File: src/rtl/riscv_pkg.sv
// Shared fetch-path types and constants.
// Imported by the fetch unit and its queue.
package riscv_pkg;

    localparam int XLEN    = 32;
    localparam int INSTR_W = 32;
    localparam int PC_STEP = 4;

    typedef struct packed {
        logic [XLEN-1:0]    pc;
        logic [INSTR_W-1:0] instr;
    } fetch_entry_t;

endpackage

File: src/rtl/fetch_queue.sv
// Synchronous FIFO of fetch entries.
// Flush has priority over push and pop.
module fetch_queue
    import riscv_pkg::*;
#(
    parameter type T     = fetch_entry_t,
    parameter int  DEPTH = 4,
    localparam int CW    = $clog2(DEPTH + 1),
    localparam int AW    = (DEPTH > 1) ? $clog2(DEPTH) : 1
) (
    input  logic          clk,
    input  logic          rst_n,
    input  logic          i_flush,
    input  logic          i_push,
    input  T              i_din,
    input  logic          i_pop,
    output T              o_dout,
    output logic [CW-1:0] o_count
);

    T              r_mem [DEPTH];
    logic [AW-1:0] r_rd;
    logic [AW-1:0] r_wr;
    logic [CW-1:0] r_count;
    logic          w_push;
    logic          w_pop;

    function automatic logic [AW-1:0] f_inc(input logic [AW-1:0] p);
        return (p == AW'(DEPTH - 1)) ? '0 : p + 1'b1;
    endfunction

    assign w_push = i_push & ~i_flush;
    assign w_pop  = i_pop & ~i_flush & (r_count != '0);

    always_ff @(posedge clk or negedge rst_n) begin
        if (!rst_n) begin
            r_rd    <= '0;
            r_wr    <= '0;
            r_count <= '0;
        end else if (i_flush) begin
            r_rd    <= '0;
            r_wr    <= '0;
            r_count <= '0;
        end else begin
            if (w_push) r_wr <= f_inc(r_wr);
            if (w_pop)  r_rd <= f_inc(r_rd);
            r_count <= r_count + CW'(w_push) - CW'(w_pop);
        end
    end

    always_ff @(posedge clk) begin
        if (w_push) r_mem[r_wr] <= i_din;
    end

    // Empty queue presents zeros so decode never sees stale entries.
    assign o_dout  = (r_count != '0) ? r_mem[r_rd] : '0;
    assign o_count = r_count;

endmodule

File: src/rtl/fetch_unit.sv
// Instruction fetch: owns the PC, issues credit-limited imem requests,
// queues responses for decode and handles redirects.
module fetch_unit #(
    parameter int              XLEN         = riscv_pkg::XLEN,
    parameter logic [XLEN-1:0] RESET_VECTOR = '0,
    parameter int              QDEPTH       = 4
) (
    input  logic                         clk,
    input  logic                         reset_n,
    input  logic                         fetch_en,
    output logic                         req_valid,
    input  logic                         req_ready,
    output logic [XLEN-1:0]              req_addr,
    input  logic                         rsp_valid,
    input  logic [riscv_pkg::INSTR_W-1:0] rsp_data,
    input  logic                         redirect_valid,
    input  logic [XLEN-1:0]              redirect_pc,
    output logic                         out_valid,
    input  logic                         out_ready,
    output logic [XLEN-1:0]              out_pc,
    output logic [riscv_pkg::INSTR_W-1:0] out_instr
);

    import riscv_pkg::*;

    localparam int CW = $clog2(QDEPTH + 1);

    typedef struct packed {
        logic [XLEN-1:0]    pc;
        logic [INSTR_W-1:0] instr;
    } entry_t;

    logic [XLEN-1:0] r_pc;
    logic [XLEN-1:0] r_resp_pc;
    logic [CW-1:0]   r_inflight;
    logic [CW-1:0]   r_drop;

    logic [CW-1:0]   w_count;
    logic [CW:0]     w_used;
    logic            w_credit;
    logic            w_req_valid;
    logic            w_issue;
    logic            w_push;
    logic            w_pop;
    logic [XLEN-1:0] w_target;
    logic [CW-1:0]   w_left;
    entry_t          w_din;
    entry_t          w_head;

    // Queued plus in-flight never exceeds QDEPTH, so pushes always fit.
    assign w_used      = {1'b0, r_inflight} + {1'b0, w_count};
    assign w_credit    = int'(w_used) < QDEPTH;
    assign w_req_valid = reset_n & fetch_en & ~redirect_valid & w_credit;
    assign w_issue     = w_req_valid & req_ready;
    assign w_push      = rsp_valid & (r_drop == '0) & ~redirect_valid;
    assign w_pop       = out_valid & out_ready;
    assign w_target    = {redirect_pc[XLEN-1:2], 2'b00};
    assign w_left      = r_inflight - CW'(rsp_valid);

    always_ff @(posedge clk or negedge reset_n) begin
        if (!reset_n) begin
            r_pc       <= RESET_VECTOR;
            r_resp_pc  <= RESET_VECTOR;
            r_inflight <= '0;
            r_drop     <= '0;
        end else if (redirect_valid) begin
            r_pc       <= w_target;
            r_resp_pc  <= w_target;
            r_inflight <= w_left;
            r_drop     <= w_left;
        end else begin
            if (w_issue) r_pc <= r_pc + XLEN'(PC_STEP);
            r_inflight <= r_inflight + CW'(w_issue) - CW'(rsp_valid);
            if (rsp_valid) begin
                if (r_drop != '0) r_drop <= r_drop - 1'b1;
                else r_resp_pc <= r_resp_pc + XLEN'(PC_STEP);
            end
        end
    end

    assign w_din.pc    = r_resp_pc;
    assign w_din.instr = rsp_data;

    fetch_queue #(
        .T     (entry_t),
        .DEPTH (QDEPTH)
    ) u_queue (
        .clk     (clk),
        .rst_n   (reset_n),
        .i_flush (redirect_valid),
        .i_push  (w_push),
        .i_din   (w_din),
        .i_pop   (w_pop),
        .o_dout  (w_head),
        .o_count (w_count)
    );

    assign req_valid = w_req_valid;
    assign req_addr  = r_pc;
    assign out_valid = (w_count != '0);
    assign out_pc    = w_head.pc;
    assign out_instr = w_head.instr;

endmodule
File: config.mk
export PLATFORM = ihp-sg13g2
export DESIGN_NAME = fetch_unit
export DESIGN_NICKNAME = d
export VERILOG_FILES = /design/src/rtl/riscv_pkg.sv /design/src/rtl/fetch_queue.sv /design/src/rtl/fetch_unit.sv
export SDC_FILE = /design/constraint.sdc
export NUM_CORES = 1
export LEC_CHECK = 0
export ABC_AREA = 1
export BUFFER_PORTS_ARGS = -buffer_cell sg13g2_buf_4
export CORE_ASPECT_RATIO = 2
export CORE_MARGIN = 30
export CORE_UTILIZATION = 55
export CTS_CLUSTER_SIZE = 5
export DETAILED_ROUTE_END_ITERATION = 8
export GPL_TIMING_DRIVEN = 0
export PLACE_DENSITY_LB_ADDON = 0.2
export SLEW_MARGIN = 0
export SYNTH_ARGS = -nofsm -noshare
export SYNTH_HDL_FRONTEND = slang
export SYNTH_SLANG_ARGS = --single-unit
File: constraint.sdc
create_clock -name clk -period 3.4 [get_ports clk]
set_clock_uncertainty 0.1 [all_clocks]
set_input_delay 0.68 -clock clk [delete_from_list [all_inputs] [get_ports clk]]
set_output_delay 0.68 -clock clk [all_outputs]
set_load 0.01 [all_outputs]
File: ihp-sg13g2_excerpts/config.mk
# Some lines of ihp-sg13g2/config.mk
# A value set with ?= is a default, which the design's own settings replace.
export DONT_USE_CELLS += \
sg13g2_lgcp_1 \
sg13g2_sighold \
sg13g2_slgcp_1 \
sg13g2_dfrbp_2
export CORE_MARGIN ?= 17.5
export PLACE_DENSITY ?= 0.65
export MIN_ROUTING_LAYER    ?= Metal2
export MAX_ROUTING_LAYER    ?= Metal5
File: ihp-sg13g2_excerpts/tech.lef
# Some lines of ihp-sg13g2/lef/sg13g2_tech.lef
LAYER Metal1
  TYPE ROUTING ;
  DIRECTION HORIZONTAL ;
  PITCH 0.42 ;
  WIDTH 0.16 ;
END Metal1
LAYER Metal2
  TYPE ROUTING ;
  DIRECTION VERTICAL ;
  PITCH 0.48 ;
  WIDTH 0.20 ;
END Metal2
LAYER Metal3
  TYPE ROUTING ;
  DIRECTION HORIZONTAL ;
  PITCH 0.42 ;
  WIDTH 0.20 ;
END Metal3
LAYER Metal4
  TYPE ROUTING ;
  DIRECTION VERTICAL ;
  PITCH 0.48 ;
  WIDTH 0.20 ;
END Metal4
LAYER Metal5
  TYPE ROUTING ;
  DIRECTION HORIZONTAL ;
  PITCH 0.42 ;
  WIDTH 0.20 ;
END Metal5
# Some lines of ihp-sg13g2/lef/sg13g2_stdcell.lef
SITE CoreSite
  CLASS CORE ;
  SIZE 0.48 BY 3.78 ;
END CoreSite
File: ihp-sg13g2_excerpts/setRC.tcl
# Some lines of ihp-sg13g2/setRC.tcl
# Resistance in kohm and capacitance in pF, per um of wire. Final timing uses extracted values instead.
set_layer_rc -layer Metal2 -resistance 2.53519E-03 -capacitance 1.69121E-04
set_layer_rc -layer Metal3 -resistance 1.54329E-03 -capacitance 1.82832E-04
set_layer_rc -layer Metal4 -resistance 6.31424E-04 -capacitance 1.66454E-04
set_layer_rc -layer Metal5 -resistance 6.84051E-04 -capacitance 8.57431E-05
set_wire_rc -signal -resistance 2.07259E-03 -capacitance 1.73072E-04
set_wire_rc -clock -resistance 2.48603E-03 -capacitance 1.44812E-04
File: ihp-sg13g2_excerpts/cells.lib
/* Excerpt of the cell library that the flow read, with its values unchanged. It holds, for a
   selection of cell families, the type with the most instances after synthesis (run 1). Some cells
   of the worst setup path after layout (run 1) are included. Delay tables are given for some arcs
   of that path, cut to the rows and columns near its slews and loads. Further tables are examples,
   with their first few index points only. Everything else is left out. */
/* ihp-sg13g2/lib/sg13g2_stdcell_typ_1p20V_25C.lib */
library (sg13g2_stdcell_typ_1p20V_25C) {
  delay_model : table_lookup;
  capacitive_load_unit (1,pf);
  leakage_power_unit : "1pW";
  time_unit : "1ns";
  voltage_unit : "1V";
  nom_temperature : 25;
  nom_voltage : 1.2;
  operating_conditions (sg13g2_stdcell_typ_1p20V_25C) {
    process : 1;
    temperature : 25;
    voltage : 1.2;
  }
  power_lut_template (POWER_7x7ds1) {
    variable_1 : input_transition_time;
    variable_2 : total_output_net_capacitance;
  }
  lu_table_template (TIMING_DELAY_7x7ds1) {
    variable_1 : input_net_transition;
    variable_2 : total_output_net_capacitance;
  }
  power_lut_template (passive_POWER_7x1ds1) {
    variable_1 : input_transition_time;
  }
  cell (sg13g2_a21oi_1) {
    area : 9.072;
    pin (Y) {
      direction : "output";
      function : "!((A1*A2)+B1)";
      timing () {
        related_pin : "A1";
        timing_sense : negative_unate;
        timing_type : combinational;
        cell_rise (TIMING_DELAY_7x7ds1) {
          index_1 ("0.0186, 0.0966");
          index_2 ("0.001, 0.0234");
          values ( \
            "0.0469102, 0.178703", \
            "0.0726478, 0.211162" \
          );
        }
      }
    }
    pin (A1) {
      direction : "input";
      capacitance : 0.00301392;
      rise_capacitance : 0.00298592;
      fall_capacitance : 0.00304192;
    }
    pin (A2) {
      direction : "input";
      capacitance : 0.00304949;
      rise_capacitance : 0.00309582;
      fall_capacitance : 0.00300316;
    }
    pin (B1) {
      direction : "input";
      capacitance : 0.00287829;
      rise_capacitance : 0.0029488;
      fall_capacitance : 0.00280779;
    }
  }
  cell (sg13g2_buf_4) {
    area : 14.5152;
    pin (X) {
      direction : "output";
      function : "A";
      timing () {
        related_pin : "A";
        timing_sense : positive_unate;
        timing_type : combinational;
        cell_rise (TIMING_DELAY_7x7ds1) {
          index_1 ("0.174, 0.3294, 0.6408");
          index_2 ("0.001, 0.0936");
          values ( \
            "0.142069, 0.221334", \
            "0.186016, 0.270647", \
            "0.250398, 0.343617" \
          );
        }
      }
    }
    pin (A) {
      direction : "input";
      capacitance : 0.00370215;
      rise_capacitance : 0.0038592;
      fall_capacitance : 0.00354511;
    }
  }
  cell (sg13g2_dfrbpq_1) {
    area : 48.9888;
    cell_leakage_power : 510.516;
    pin (Q) {
      direction : "output";
      function : "IQ";
      timing () {
        related_pin : "CLK";
        timing_sense : non_unate;
        timing_type : rising_edge;
        cell_fall (TIMING_DELAY_7x7ds1) {
          index_1 ("0.0186, 0.0966, 0.174");
          index_2 ("0.001, 0.0234, 0.039");
          values ( \
            "0.154285, 0.209118, 0.243731", \
            "0.191894, 0.246853, 0.281603", \
            "0.217177, 0.272107, 0.306819" \
          );
        }
      }
    }
    pin (CLK) {
      direction : "input";
      capacitance : 0.00276968;
      rise_capacitance : 0.00296935;
      fall_capacitance : 0.00253673;
      internal_power () {
        rise_power (passive_POWER_7x1ds1) {
          index_1 ("0.0186, 0.0966");
          values ( \
            "0.0110468, 0.0106605" \
          );
        }
      }
    }
    pin (D) {
      direction : "input";
      capacitance : 0.00141962;
      rise_capacitance : 0.00140953;
      fall_capacitance : 0.00142972;
    }
    pin (RESET_B) {
      direction : "input";
      capacitance : 0.00508666;
      rise_capacitance : 0.00509659;
      fall_capacitance : 0.00507838;
    }
    ff (IQ,IQN) {
      clear : "RESET_B'";
      clocked_on : "CLK";
      next_state : "D";
    }
  }
  cell (sg13g2_inv_1) {
    area : 5.4432;
    cell_leakage_power : 63.0032;
    pin (Y) {
      direction : "output";
      function : "!(A)";
      timing () {
        related_pin : "A";
        timing_sense : negative_unate;
        timing_type : combinational;
        cell_rise (TIMING_DELAY_7x7ds1) {
          index_1 ("0.174, 0.3294, 0.6408");
          index_2 ("0.039, 0.0648");
          values ( \
            "0.211237, 0.285953", \
            "0.276414, 0.363301", \
            "0.374069, 0.487653" \
          );
        }
      }
    }
    pin (A) {
      direction : "input";
      capacitance : 0.00286745;
      rise_capacitance : 0.0029192;
      fall_capacitance : 0.00281571;
    }
  }
  cell (sg13g2_nand2_1) {
    area : 7.2576;
    cell_leakage_power : 81.2456;
    pin (Y) {
      direction : "output";
      function : "!(A*B)";
    }
    pin (A) {
      direction : "input";
      capacitance : 0.00288593;
      rise_capacitance : 0.00292764;
      fall_capacitance : 0.00284422;
    }
    pin (B) {
      direction : "input";
      capacitance : 0.00297812;
      rise_capacitance : 0.00309603;
      fall_capacitance : 0.0028602;
    }
  }
  cell (sg13g2_o21ai_1) {
    area : 9.072;
    cell_leakage_power : 126.64;
    pin (Y) {
      direction : "output";
      function : "!((A1+A2)*B1)";
      timing () {
        related_pin : "A1";
        timing_sense : negative_unate;
        timing_type : combinational;
        cell_fall (TIMING_DELAY_7x7ds1) {
          index_1 ("0.0966, 0.174, 0.3294, 0.6408");
          index_2 ("0.001, 0.0234");
          values ( \
            "0.0732122, 0.176555", \
            "0.089886, 0.206298", \
            "0.11147, 0.254549", \
            "0.137592, 0.328458" \
          );
        }
      }
      internal_power () {
        related_pin : "B1";
        rise_power (POWER_7x7ds1) {
          index_1 ("0.0186, 0.0966");
          index_2 ("0.001, 0.0234, 0.039");
          values ( \
            "0.00172614, 0.00224959, 0.00224182", \
            "0.00156982, 0.00200902, 0.00204874" \
          );
        }
      }
    }
    pin (A1) {
      direction : "input";
      capacitance : 0.00337155;
      rise_capacitance : 0.00346418;
      fall_capacitance : 0.00327892;
    }
    pin (A2) {
      direction : "input";
      capacitance : 0.0033406;
      rise_capacitance : 0.00352754;
      fall_capacitance : 0.00315366;
    }
    pin (B1) {
      direction : "input";
      capacitance : 0.00320963;
      rise_capacitance : 0.00329962;
      fall_capacitance : 0.00311964;
    }
  }
}
=== Word-level counts from Yosys, hierarchy flattened ===
Memories as Yosys holds them, arrays and structs flattened.
Cells that the tools add are included.

* Add/sub/neg operators: 11
* Order comparisons: 1
* Equality and inequality tests: 3
* Multiplexer cells: 19
* Bitwise gates (word level): 11
* Reduce and logical (&&, ||, !) cells: 10

{| class="wikitable"
|+ Operators with widths
! operator !! number
|-
| $mux W32 || 5
|-
| $add A32 B3 Y32 const B || 2
|-
| $mux W64 || 1
|-
| $mux W3 || 5
|-
| $mux W2 || 6
|-
| $and A1 B1 Y1 || 10
|-
| $reduce_bool A2 Y1 || 5
|-
| $sub A3 B1 Y3 || 3
|-
| $add A3 B1 Y3 || 2
|-
| $reduce_bool A3 Y1 || 2
|-
| $add A2 B1 Y2 const B || 2
|-
| $add A3 B3 Y4 || 1
|-
| $eq A2 B2 Y1 const B || 2
|-
| $lt A4 B3 Y1 const B || 1
|-
| $reduce_and A2 Y1 || 2
|-
| $logic_not A3 Y1 || 1
|-
| $sub A3 B1 Y3 const B || 1
|-
| $mux W1 || 2
|-
| $ne A2 B2 Y1 const B || 1
|-
| $not A1 Y1 || 1
|}

* Register bits: 77
* Bits in writable memories: 256
* Bits of input ports: 71
* Output and inout port bits: 98
* Logic and storage cells: 63
* Memories kept: 1

{| class="wikitable"
|+ Memories
! memory !! depth !! bits a word !! read ports !! clocked after Yosys merged registers in !! write ports !! RTL line !! RTL
|-
| u_queue.r_mem || 4 || 64 || 1 || 0 || 1 || fetch_queue.sv:21 || <nowiki>T r_mem [DEPTH];</nowiki>
|}

=== Depth between registers and ports, before layout ===
Gate-level depths: netlist (run 1).

* Word-level depth: 7
* Mapped depth: 23
* Depth with buffers taken out: 22

=== By module ===
From an unflattened synthesis (run 1), not the netlist that was laid out.

* Cells, all modules: 1916
* Area total of the unflattened synthesis: 29638.7 um2

{| class="wikitable"
|+ Modules (own cells, without submodules)
! module !! instances !! cells an instance !! area each (um2) !! seq. area each (um2)
|-
| fetch_queue || 1 || 1441 || 22754.4 || 12884.1
|-
| fetch_unit || 1 || 475 || 6884.3 || 3233.3
|}

=== Least setup slack after synthesis (run 1) ===
Ideal clock, no wire load.

* Path kind: flip-flop to flip-flop
* Start: register r_pc[2] (netlist: req_addr[2])
* End: register r_pc[29] (netlist: req_addr[29])
* Setup time: 0.118 ns
* Arrival time: 2.235 ns
* Required time: 3.182 ns
* Setup slack: 0.946 ns
* Stages on the path, launching flop included: 24
* Path buffers: 1
* Clock period less this slack: 2.454 ns
* Path through: dfrbpq_1 > nand2_2 > nor2_2 > nand2_2 > nor2_2 > nand2_2 > nor2_2 > nand2_2 > nor2_2 > nand2_2 > nor2_2 > nand3_1 > buf_4 > nor3_2 > nand4_1 > nor3_2 > nand4_1 > nor2_2 > nand2_2 > nor2_2 > nand2_2 > nand2_2 > nand4_1 > nand2_1

* Cells in the longest elaborated chain, start to end: 3

{| class="wikitable"
|+ Ends and longest elaborated chain
! item !! RTL line !! RTL
|-
| from (decl) || fetch_unit.sv:33 || <nowiki>logic [XLEN-1:0] r_pc;</nowiki>
|-
| from (signal assigned) || fetch_unit.sv:67 || <nowiki>r_pc <= w_target;</nowiki>
|-
| from (signal assigned) || fetch_unit.sv:72 || <nowiki>if (w_issue) r_pc <= r_pc + XLEN'(PC_STEP);</nowiki>
|-
| $add A32 B3 Y32 || fetch_unit.sv:72 ||
|-
| $mux W32 || fetch_unit.sv:72 ||
|-
| $mux W32 || fetch_unit.sv:66 || <nowiki>end else if (redirect_valid) begin</nowiki>
|}

No other way between the ends. The select of a mux whose other input is x is not followed.
A chain may end at the register's enable or synchronous reset.

=== Worst setup path in the final report (run 1) ===
* Start: register u_queue.r_rd[0]
* End: output port out_pc[19]

* Cells in the longest elaborated chain, start to end: 2

{| class="wikitable"
|+ Ends and longest elaborated chain
! item !! RTL line !! RTL
|-
| from (decl) || fetch_queue.sv:22 || <nowiki>logic [AW-1:0] r_rd;</nowiki>
|-
| from (signal assigned) || fetch_queue.sv:46 || <nowiki>if (w_pop) r_rd <= f_inc(r_rd);</nowiki>
|-
| $mem_v2 Z4 W64 || - ||
|-
| $mux W64 || fetch_queue.sv:56 || <nowiki>assign o_dout = (r_count != '0) ? r_mem[r_rd] : '0;</nowiki>
|-
| to (decl) || fetch_unit.sv:20 || <nowiki>output logic [XLEN-1:0] out_pc,</nowiki>
|}

No other way between the ends.

=== Cells and area after synthesis (run 1), for the excerpt's cell types ===
{| class="wikitable"
|+ Cells by type
! cell !! number !! area (um2)
|-
| o21ai_1 || 351 || 3184.3
|-
| nand2_1 || 327 || 2373.2
|-
| dfrbpq_1 || 321 || 15725.4
|-
| inv_1 || 168 || 914.5
|-
| a21oi_1 || 161 || 1460.6
|-
| buf_4 || 3 || 43.5
|-
| other types (25) || 526 || 4898.8
|-
| total || 1857 || 28600.3
|}

=== Worst setup path after layout (run 1), arc by arc ===
Loads are pin plus wire capacitance. Wire resistance can move a delay away from a plain table lookup.

* Path kind: flip-flop to output port
* Clock arrival at the launching flip-flop: 0.3206 ns

{| class="wikitable"
|+ Arcs
! cell !! pins !! edge in and out !! input wire delay (ns) !! slew at the input (ns) !! fanout !! output load (pF) !! arc delay (ns) !! arrival at the output (ns)
|-
| dfrbpq_1 || CLK -> Q || rise -> fall || 0.0000 || 0.0209 || 1 || 0.0026 || 0.1594 || 0.4800
|-
| buf_1 || A -> X || fall -> fall || 0.0000 || 0.0189 || 3 || 0.0396 || 0.1431 || 0.6231
|-
| buf_1 || A -> X || fall -> fall || 0.0006 || 0.1274 || 8 || 0.0588 || 0.2278 || 0.8516
|-
| inv_1 || A -> Y || fall -> rise || 0.0030 || 0.1863 || 7 || 0.0396 || 0.2179 || 1.0725
|-
| buf_1 || A -> X || rise -> rise || 0.0002 || 0.1837 || 3 || 0.0235 || 0.1728 || 1.2456
|-
| buf_1 || A -> X || rise -> rise || 0.0003 || 0.1029 || 8 || 0.0604 || 0.2538 || 1.4997
|-
| buf_1 || A -> X || rise -> rise || 0.0006 || 0.2498 || 3 || 0.0214 || 0.1799 || 1.6802
|-
| buf_1 || A -> X || rise -> rise || 0.0003 || 0.0969 || 8 || 0.0627 || 0.2585 || 1.9390
|-
| o21ai_1 || A1 -> Y || rise -> fall || 0.0011 || 0.2593 || 1 || 0.0037 || 0.1175 || 2.0576
|-
| a21oi_1 || A1 -> Y || fall -> rise || 0.0000 || 0.0691 || 1 || 0.0222 || 0.1918 || 2.2494
|-
| buf_4 || A -> X || rise -> rise || 0.0007 || 0.2222 || 1 || 0.0136 || 0.1666 || 2.4167
|}

* Arrival time: 2.4170 ns
* Required time: 2.6200 ns
* Setup slack: 0.2030 ns

==> results of run 1 <==
-- metal layers --
layer   up-vias  global-route usage [%]  part of all wire [%]
Metal1     7500                       -                     -
Metal2     7353                    31.9                    52
Metal3      902                    15.1                    37
Metal4        2                    1.82                    11
Metal5        -                       0                 0.021
-- report_power, final --
group	total [mW]	internal [mW]	switching [mW]
Combinational	2.68	1.10	1.58
Clock	5.67	4.15	1.52
Sequential	6.49	6.21	0.276
-- registers in the layout, summed over array words and instances, names as in the netlist --
register and flops:
r_drop 3, r_resp_pc 30, u_queue.r_mem 248, u_queue.o_count 3, req_addr 30, r_inflight 3
u_queue.r_rd 2, u_queue.r_wr 2
-- worst max path at each step --
stage                               start       endpoint
after floorplan               req_addr[2]   req_addr[29]
after CTS                         reset_n   req_addr[24]
after global routing      u_queue.r_rd[0]     out_pc[18]
after detailed placement          reset_n   req_addr[26]
final                     u_queue.r_rd[0]     out_pc[19]
after global placement       r_resp_pc[2]  r_resp_pc[31]
-- critical path: cells and delay by family (launching register included) --
family	cells	cell delay, ns
compound gates	2	0.31
flops	1	0.16
buf+inv	8	1.62
-- cells by family (layout without fill, tap and decap cells) --
kind of cell | Yosys count | count (layout) | synth area share (%)
buffers and inverters | 303 | 699 | 6.79
DFF | 321 | 321 | 55.0
and+or+nand+nor | 641 | 641 | 18.6
xor gates and xnor gates | 25 | 25 | 1.27
AOI/OAI and AO/OA | 564 | 564 | 18.2
muxes | 1 | 1 | 0.0634
other | 2 | 252 | 0.0508
-- final cells by class --
cell class | count | area, um2
timing repair buffer | 297 | 3330
sequential | 321 | 15700
fill | 2301 | 13500
tie | 252 | 1830
buffer | 131 | 991
multi-input combinational | 1231 | 10900
clock inverter | 1 | 5.44
clock buffer | 98 | 4420
inverter | 172 | 951
-- layout by cell type (no fill, tap or decap), types with 97 or more instances in the layout --
master	Yosys	routed
a21oi_1	161	161
buf_1	126	260
buf_16	0	97
buf_4	3	165
dfrbpq_1	321	321
inv_1	168	169
nand2_1	327	327
nand2b_1	130	130
nand3_1	107	107
o21ai_1	351	351
tiehi	1	248
-- what timing repair did --
action / in CTS / in global routing
setup buffers: 0 / 1
gates resized for setup: 0 / 1
hold endpoints to repair: 0 / 0
endpoints found under the setup margin: 0 / 6
==> results.yml, run 1 <==
flow_run:
  drv_cap: 0
timing:
  min_period_ns: 3.20
  drv_fanout: 1
  period_share_pct: 94.0
  worst_slack_ns: 0.203
  fin_tns_setup_ns: 0
  slew-limit-headroom_pct: 83.3
  holdWs_ns: 0.181
  fmax_mhz: 313
  maxSlewViolCount: 0
  setup_viol: 0
  hold_viol: 0
  rsz0062_at_grt: "false"
  worst_slew_pin_slew_ns: 0.418
clock_tree:
  clk_pin_slew_worst_paths_ns: 0.02
  clock_sinks: 321
  cts_buffers: 82
  hold_buffers: 0
  clock_path_buffers: 3
  cts_tree: "done"
  insertion_delay_ns: 0.32
  htreeDepth: 4
  cts_root_buffer: "buf_16"
global_routing:
  track_usage_pct: 11.7
  grt_max_degree: 17
  antenna_found_initial: 0
  grt_pass1_vias: 15100
  overflow: 0
  grt_first_pass_wirelength_mm: 112
yosys:
  synth_ff_type: "dfrbpq_1"
  synthTopCellsByCount: "o21ai_1, nand2_1, dfrbpq_1"
  synth_cell_types: 31
  synth_top_area_share_pct: 55.0
  syn_area_per_cell_um2: 15.4
  synth_cells: 1857
  synth_area_um2: 28600
  synth_warnings: 1
  seq_area_frac_synth_pct: 55.0
  yosysMostFrequentCell: "o21ai_1"
  yosysTopAreaCell: "dfrbpq_1"
  synth-seq-cells: 321
  synth_area_leaders: "dfrbpq_1, o21ai_1, nand2_1"
status:
  outcome: "finished with violations"
  violations: "fanout limit"
final_layout:
  fin_util_pct: 73.9
  final_layout_size_suffix_gt1_share_pct: 11.9
  fin_area_um2: 38200
  num_antenna_cells: 0
  area_growth_pct: 33.5
  final_nets: 2559
  layout.cells.non_filler: 2503
worst_hold_path:
  holdPathEnd: "u_queue.r_mem[1][18]"
  whs_path_depth: 2
  hold_class: "reg -> reg"
  worstHoldStart: "u_queue.r_mem[1][18]"
die:
  die_h_um: 383
  die-width_um: 221
  core_area_um2: 51700
  dieArea_um2: 84600
  start_util_pct: 55.4
  num_rows: 85
  ioPinCount: 169
  nWellTaps: 0
setup_path:
  crit_required_ns: 2.62
  slowest_stage: "buf_1"
  worstRegToRegCells: 17
  reg2reg_to: "r_resp_pc[31]"
  path_class: "reg -> out"
  worstSetupStartpointType: "flop"
  max_stage_delay_ns: 0.26
  reg2reg_slack_ns: 0.26
  critPathMostFrequentCell: "buf_1"
  critPathCaptureType: "output port"
  crit_chain: "buf_1, buf_1, inv_1, buf_1, buf_1, buf_1, buf_1, o21ai_1, a21oi_1, buf_4"
  cp_data_arrival_time_ns: 2.42
  r2r-start: "r_resp_pc[5]"
  crit_fanout: 8
routing:
  drtPass1Iterations: 7
  antenna_left: 0
  wl_metal4_mm: 8.57
  wl_metal3_mm: 27.9
  route.detailed.drc: 0
  dr_total_vias: 15800
  wl_metal2_mm: 39.8
  drt-total-wl_mm: 76.3
  via_per_inst: 6.30
  wire_per_inst_um: 30.5
  drt_iter0_markers: 1372
placement:
  numPlacedInstances: 2403
  portBuffers: 162
  place_ws_ns: -0.197
  dpl.hpwl_mm: 58.7
  gp_congestion: 0.521
  placed_area_um2: 33700
pwr:
  vdd_drop_max_mv: 7.34
  power.density_nw_per_um2: 389
  power_mw: 14.8
  p_leak_nw: 1140
Note: power is estimated with default switching activity, not from simulation.
==> run 2, diff against run 1 <==
--- a/config.mk
+++ b/config.mk
@@ -5,7 +5,6 @@
 export SDC_FILE = /design/constraint.sdc
 export NUM_CORES = 1
 export LEC_CHECK = 0
-export ABC_AREA = 1
 export BUFFER_PORTS_ARGS = -buffer_cell sg13g2_buf_4
 export CORE_ASPECT_RATIO = 2
 export CORE_MARGIN = 30
==> run 2 against run 1 <==
  * Highest routed layer unchanged
  * Global-route usage decreased by 2.1 points
  * Via count down 29%
  * Clock power is essentially flat
  * Utilization is 0.12 points lower
  * The flow still finishes with violations (fanout limit)
==> results.yml, run 2 <==
timing:
  worst_slew_pin_slew_ns: 0.490
  rsz0062_at_grt: "false"
  min_period_ns: 2.91
  slew-limit-headroom_pct: 80.5
  hold_viol: 0
  fmax_mhz: 343
  drv_fanout: 1
  setup_viol: 0
  period_share_pct: 85.7
  maxSlewViolCount: 0
  fin_tns_setup_ns: 0
global_routing:
  grt_use_metal4_pct: 1.04
  grt_max_degree: 17
  gr-max-usage-layer: "Metal2"
  overflow: 0
  track_usage_pct: 9.65
  use_metal3_pct: 13.2
  metal2_usage_pct: 25.8
  grt_first_pass_wirelength_mm: 90.5
  antenna_found_initial: 0
  grt_pass1_vias: 11800
clock_tree:
  clk_pin_slew_worst_paths_ns: 0.02
  cts_resized: 0
  cts_root_buffer: "buf_16"
  htreeDepth: 4
  cts_setup_buffers: 0
  cts_buffers: 82
  hold_buffers: 0
  clock_sinks: 321
  cts_tree: "done"
  clock_path_buffers: 3
  insertion_delay_ns: 0.32
die:
  die_h_um: 381
  die-width_um: 220
  core_area_um2: 50800
  num_rows: 84
  ioPinCount: 169
  start_util_pct: 55.7
  dieArea_um2: 83800
  nWellTaps: 0
yosys:
  synth_warnings: 1
  synth_top_area_share_pct: 55.6
  seq_area_frac_synth_pct: 55.6
  yosysMostFrequentCell: "dfrbpq_1"
  synth_area_um2: 28300
  synth_cell_types: 37
  synth-seq-cells: 321
  synth_area_leaders: "dfrbpq_1, mux2_1, mux4_1"
  yosysTopAreaCell: "dfrbpq_1"
  synth_cells: 1215
  syn_area_per_cell_um2: 23.3
  synthTopCellsByCount: "dfrbpq_1, mux2_1, buf_1"
  synth_ff_type: "dfrbpq_1"
final_layout:
  area_growth_pct: 32.5
  final_common_cell: "dfrbpq_1"
  fin_util_pct: 73.8
  num_antenna_cells: 0
  fin_area_um2: 37400
  most-common-layout-cells: "dfrbpq_1, mux2_1, tiehi, buf_1, buf_4"
  top_register: "u_queue.r_mem"
  final_nets: 1865
  final_layout_size_suffix_gt1_share_pct: 16.8
  largest_reg_flops: 248
  layout.cells.non_filler: 1809
setup_path:
  critPathCaptureType: "output port"
  crit_required_ns: 2.62
  crit_chain: "buf_1, buf_1, buf_1, buf_1, mux4_1, nor2b_1, buf_4"
  cp_data_arrival_time_ns: 2.13
  slowest_stage: "buf_1"
  max_stage_delay_ns: 0.40
  worstSetupStartpointType: "flop"
  path_class: "reg -> out"
  crit_fanout: 8
  reg2reg_slack_ns: 1.30
  critPathMostFrequentCell: "buf_1"
pwr:
  p_leak_nw: 1170
  power.density_nw_per_um2: 387
  vdd_drop_max_mv: 4.01
  power_mw: 14.5
placement:
  dpl.hpwl_mm: 47.2
  portBuffers: 160
  placed_area_um2: 33000
  gp_congestion: 0.525
  numPlacedInstances: 1710
routing:
  drt_iter0_markers: 661
  drtPass1Iterations: 5
  dr_total_vias: 11100
  wire_per_inst_um: 33.8
  drt-total-wl_mm: 61.1
  route.detailed.drc: 0
  antenna_left: 0
  via_per_inst: 6.16
flow_run:
  drv_cap: 0
worst_hold_path:
  hold_class: "reg -> reg"
status:
  outcome: "finished with violations"
  violations: "fanout limit"
run 2: layer usage:
| metal | up-vias | routed length (um) |
|---|---|---|
| Metal4 | 14 | 3280 |
| Metal5 | - | 63 |
| Metal3 | 341 | 23600 |
| Metal2 | 5181 | 34200 |
| Metal1 | 5611 | - |
run 2: layout make-up:
cell class | count | area [um2]
plain buffers | 123 | 1060
clock buffers | 98 | 4420
clock inverters | 1 | 5.44
fillers | 2006 | 13300
inverters | 28 | 152
multi-input cells | 741 | 11300
flip-flops and latches | 321 | 15700
tie cells | 252 | 1830
repair buffers | 245 | 2940
run 2: stage by stage:
stage	setup slack (ns)	hold slack, ns
2_1_floorplan	1.47	0.162
6_report	0.487	0.182
4_1_cts	0.425	0.185
5_1_grt	0.283	0.201
3_3_place_gp	0.953	0.173
3_5_place_dp	0.442	0.179
run 2: worst paths after layout:
kind,from,to,cells past startpoint
max,u_queue.r_rd[0],out_pc[10],7
max reg2reg,r_drop[1],u_queue.r_mem[3][49],9
min,u_queue.r_mem[1][38],u_queue.r_mem[1][38],2
min in group asynchronous,reset_n,u_queue.o_count[2],2
min reg2reg,u_queue.r_mem[1][38],u_queue.r_mem[1][38],2
max in group asynchronous,reset_n,r_resp_pc[3],4
run 2: cell families after synthesis:
kind of cell / count (synthesis) / share of synthesized area, %
muxes: 322 / 25.1
AOI/OAI and AO/OA: 78 / 2.73
xor gates and xnor gates: 46 / 2.36
buffers and inverters: 151 / 4.28
other: 2 / 0.0514
and+or+nand+nor: 295 / 9.88
DFF: 321 / 55.6
run 2: report_power, final:
part           internal, mW  switching [mW]
registers              6.27           0.304
logic                  1.39           0.852
clock network          4.15            1.51
run 2: critical path, delay by kind of cell, from the launching register on:
kind	cells	cell delay, ns
buf+inv	5	1.19
mux	1	0.27
simple gates	1	0.18
flops	1	0.17
==> run 3, diff against run 2 <==
--- a/config.mk
+++ b/config.mk
@@ -13,6 +13,7 @@
 export DETAILED_ROUTE_END_ITERATION = 8
 export GPL_TIMING_DRIVEN = 0
 export PLACE_DENSITY_LB_ADDON = 0.2
+export REMOVE_ABC_BUFFERS = 1
 export SLEW_MARGIN = 0
 export SYNTH_ARGS = -nofsm -noshare
 export SYNTH_HDL_FRONTEND = slang
==> run 3 against run 2 <==
  * The run still ends with fanout limit unresolved
  * Non-clock buffer count fell by 86
  * Sequential cell count did not move
  * Largest power group unchanged
  * Highest routed layer is now Metal4
  * Die area did not move
  * Largest cell class unchanged
  * First-iteration DRC count fell by 5.9%
==> results.yml, run 3 (same netlist as run 2, synthesis figures left out) <==
routing:
  drt_iter0_markers: 622
  route.detailed.drc: 0
  drtPass1Iterations: 4
  wl_metal2_mm: 31.6
  drt-total-wl_mm: 58.9
  via_per_inst: 6.17
  dr_total_vias: 10600
  wl_metal3_mm: 25.7
  wire_per_inst_um: 34.2
  wl_metal4_mm: 1.52
  antenna_left: 0
timing:
  maxSlewViolCount: 0
  worst_slew_pin_slew_ns: 0.460
  worst_slack_ns: 0.450
  slew-limit-headroom_pct: 81.7
  rsz0062_at_grt: "false"
  drv_fanout: 1
  period_share_pct: 86.8
  fmax_mhz: 339
  fin_tns_setup_ns: 0
  hold_viol: 0
  min_period_ns: 2.95
  setup_viol: 0
die:
  die-width_um: 220
  dieArea_um2: 83800
  start_util_pct: 55.7
  core_area_um2: 50800
  ioPinCount: 169
  die_h_um: 381
  num_rows: 84
  nWellTaps: 0
global_routing:
  grt_first_pass_wirelength_mm: 89.3
  grt_max_degree: 17
  track_usage_pct: 9.44
  antenna_found_initial: 0
  grt_pass1_vias: 11500
  overflow: 0
final_layout:
  top_register: "u_queue.r_mem"
  largest_reg_flops: 248
  num_antenna_cells: 0
  fin_util_pct: 72.3
  final_common_cell: "dfrbpq_1"
  final_layout_size_suffix_gt1_share_pct: 15.5
  final_nets: 1779
  most-common-layout-cells: "dfrbpq_1, mux2_1, tiehi, buf_4, buf_1"
  fin_area_um2: 36700
  area_growth_pct: 29.8
worst_hold_path:
  holdPathEnd: "u_queue.r_mem[1][56]"
  whs_path_depth: 2
  worstHoldStart: "u_queue.r_mem[1][56]"
  hold_class: "reg -> reg"
clock_tree:
  cts_tree: "done"
  hold_buffers: 0
  cts_buffers: 82
  clock_sinks: 321
  cts_setup_buffers: 0
  cts_root_buffer: "buf_16"
  htreeDepth: 4
  cts_resized: 0
  insertion_delay_ns: 0.32
  clk_pin_slew_worst_paths_ns: 0.02
  clock_path_buffers: 3
pwr:
  vdd_drop_max_mv: 5.18
  power.density_nw_per_um2: 392
  power.internal_mw: 11.8
  clkPwrFrac_pct: 39.3
  p_seq_share_pct: 46.1
  p_leak_nw: 1200
  p_switching_mw: 2.63
  power.share.switching_pct: 18.2
  p_comb_share_pct: 14.7
setup_path:
  cp_data_arrival_time_ns: 2.17
  worstSetupStartpointType: "flop"
  worstRegToRegCells: 9
  crit_fanout: 8
  reg2reg_to: "u_queue.r_mem[1][25]"
  r2r-start: "r_drop[1]"
  critPathCaptureType: "output port"
  path_class: "reg -> out"
  reg2reg_slack_ns: 1.04
  crit_required_ns: 2.62
placement:
  place_ws_ns: 0.327
  gp_congestion: 0.538
  placed_area_um2: 32200
  portBuffers: 162
  dpl.hpwl_mm: 43.9
status:
  outcome: "finished with violations"
  violations: "fanout limit"
flow_run:
  drv_cap: 0
[run 3: cell types whose count changed in the layout (fill, tap and decap cells not counted)]
cell,delta
buf_8,-3
buf_1,-49
buf_2,-27
buf_4,-7
[run 3: critical path, stage by stage, from the launching register on]
cell	delay [ns]
dfrbpq_1	0.24
buf_1	0.25
buf_1	0.37
buf_1	0.45
mux4_1	0.27
nor2b_1	0.14
buf_4	0.13
[run 3: cell type report]
cell class,instances,area [um2]
clock buffer,98,4420
clock inverter,1,5.44
fill,2072,14100
inverter,28,152
multi-input combinational,741,11300
sequential,321,15700
tie,252,1830
timing repair buffer,282,3220
[run 3: per-layer routing]
metal | vias to the layer above | global-route usage [%] | part of all wire [%]
Metal1 | 5429 | - | -
Metal2 | 4981 | 24.0 | 54
Metal3 | 221 | 14.5 | 44
Metal4 | 0 | 0.223 | 2.6
Metal5 | - | 0 | 0
[run 3: worst max path at each step]
stage	from	to	slack (ns)
after floorplan	rsp_valid	u_queue.r_mem[0][0]	-2.14
after global placement	rsp_valid	u_queue.r_mem[0][37]	-5.69
after detailed placement	redirect_valid	u_queue.r_mem[1][25]	0.33
after CTS	u_queue.r_rd[0]	out_pc[20]	0.41
after global routing	u_queue.r_rd[0]	out_pc[20]	0.28
final	u_queue.r_rd[0]	out_pc[20]	0.45
[run 3: through the flow]
stage / total power, mW / hold slack, ns / instances
after detailed placement: 8.77 / 0.178 / 1624
final: 14.4 / 0.185 / 1723
after CTS: 14.4 / 0.183 / 1723
after global placement: 9.02 / 0.178 / 1504
after floorplan: 8.18 / 0.162 / 1342
after global routing: 14.8 / 0.194 / 1723
[run 3: power by group through the flow]
stage | Clock (mW) | Combinational, mW | Sequential [mW]
floorplan | 0 | 1.59 | 6.59
global placement | 0 | 2.32 | 6.71
detailed placement | 0 | 2.11 | 6.66
CTS | 5.66 | 2.14 | 6.63
global route | 5.83 | 2.29 | 6.70
finish | 5.65 | 2.11 | 6.63
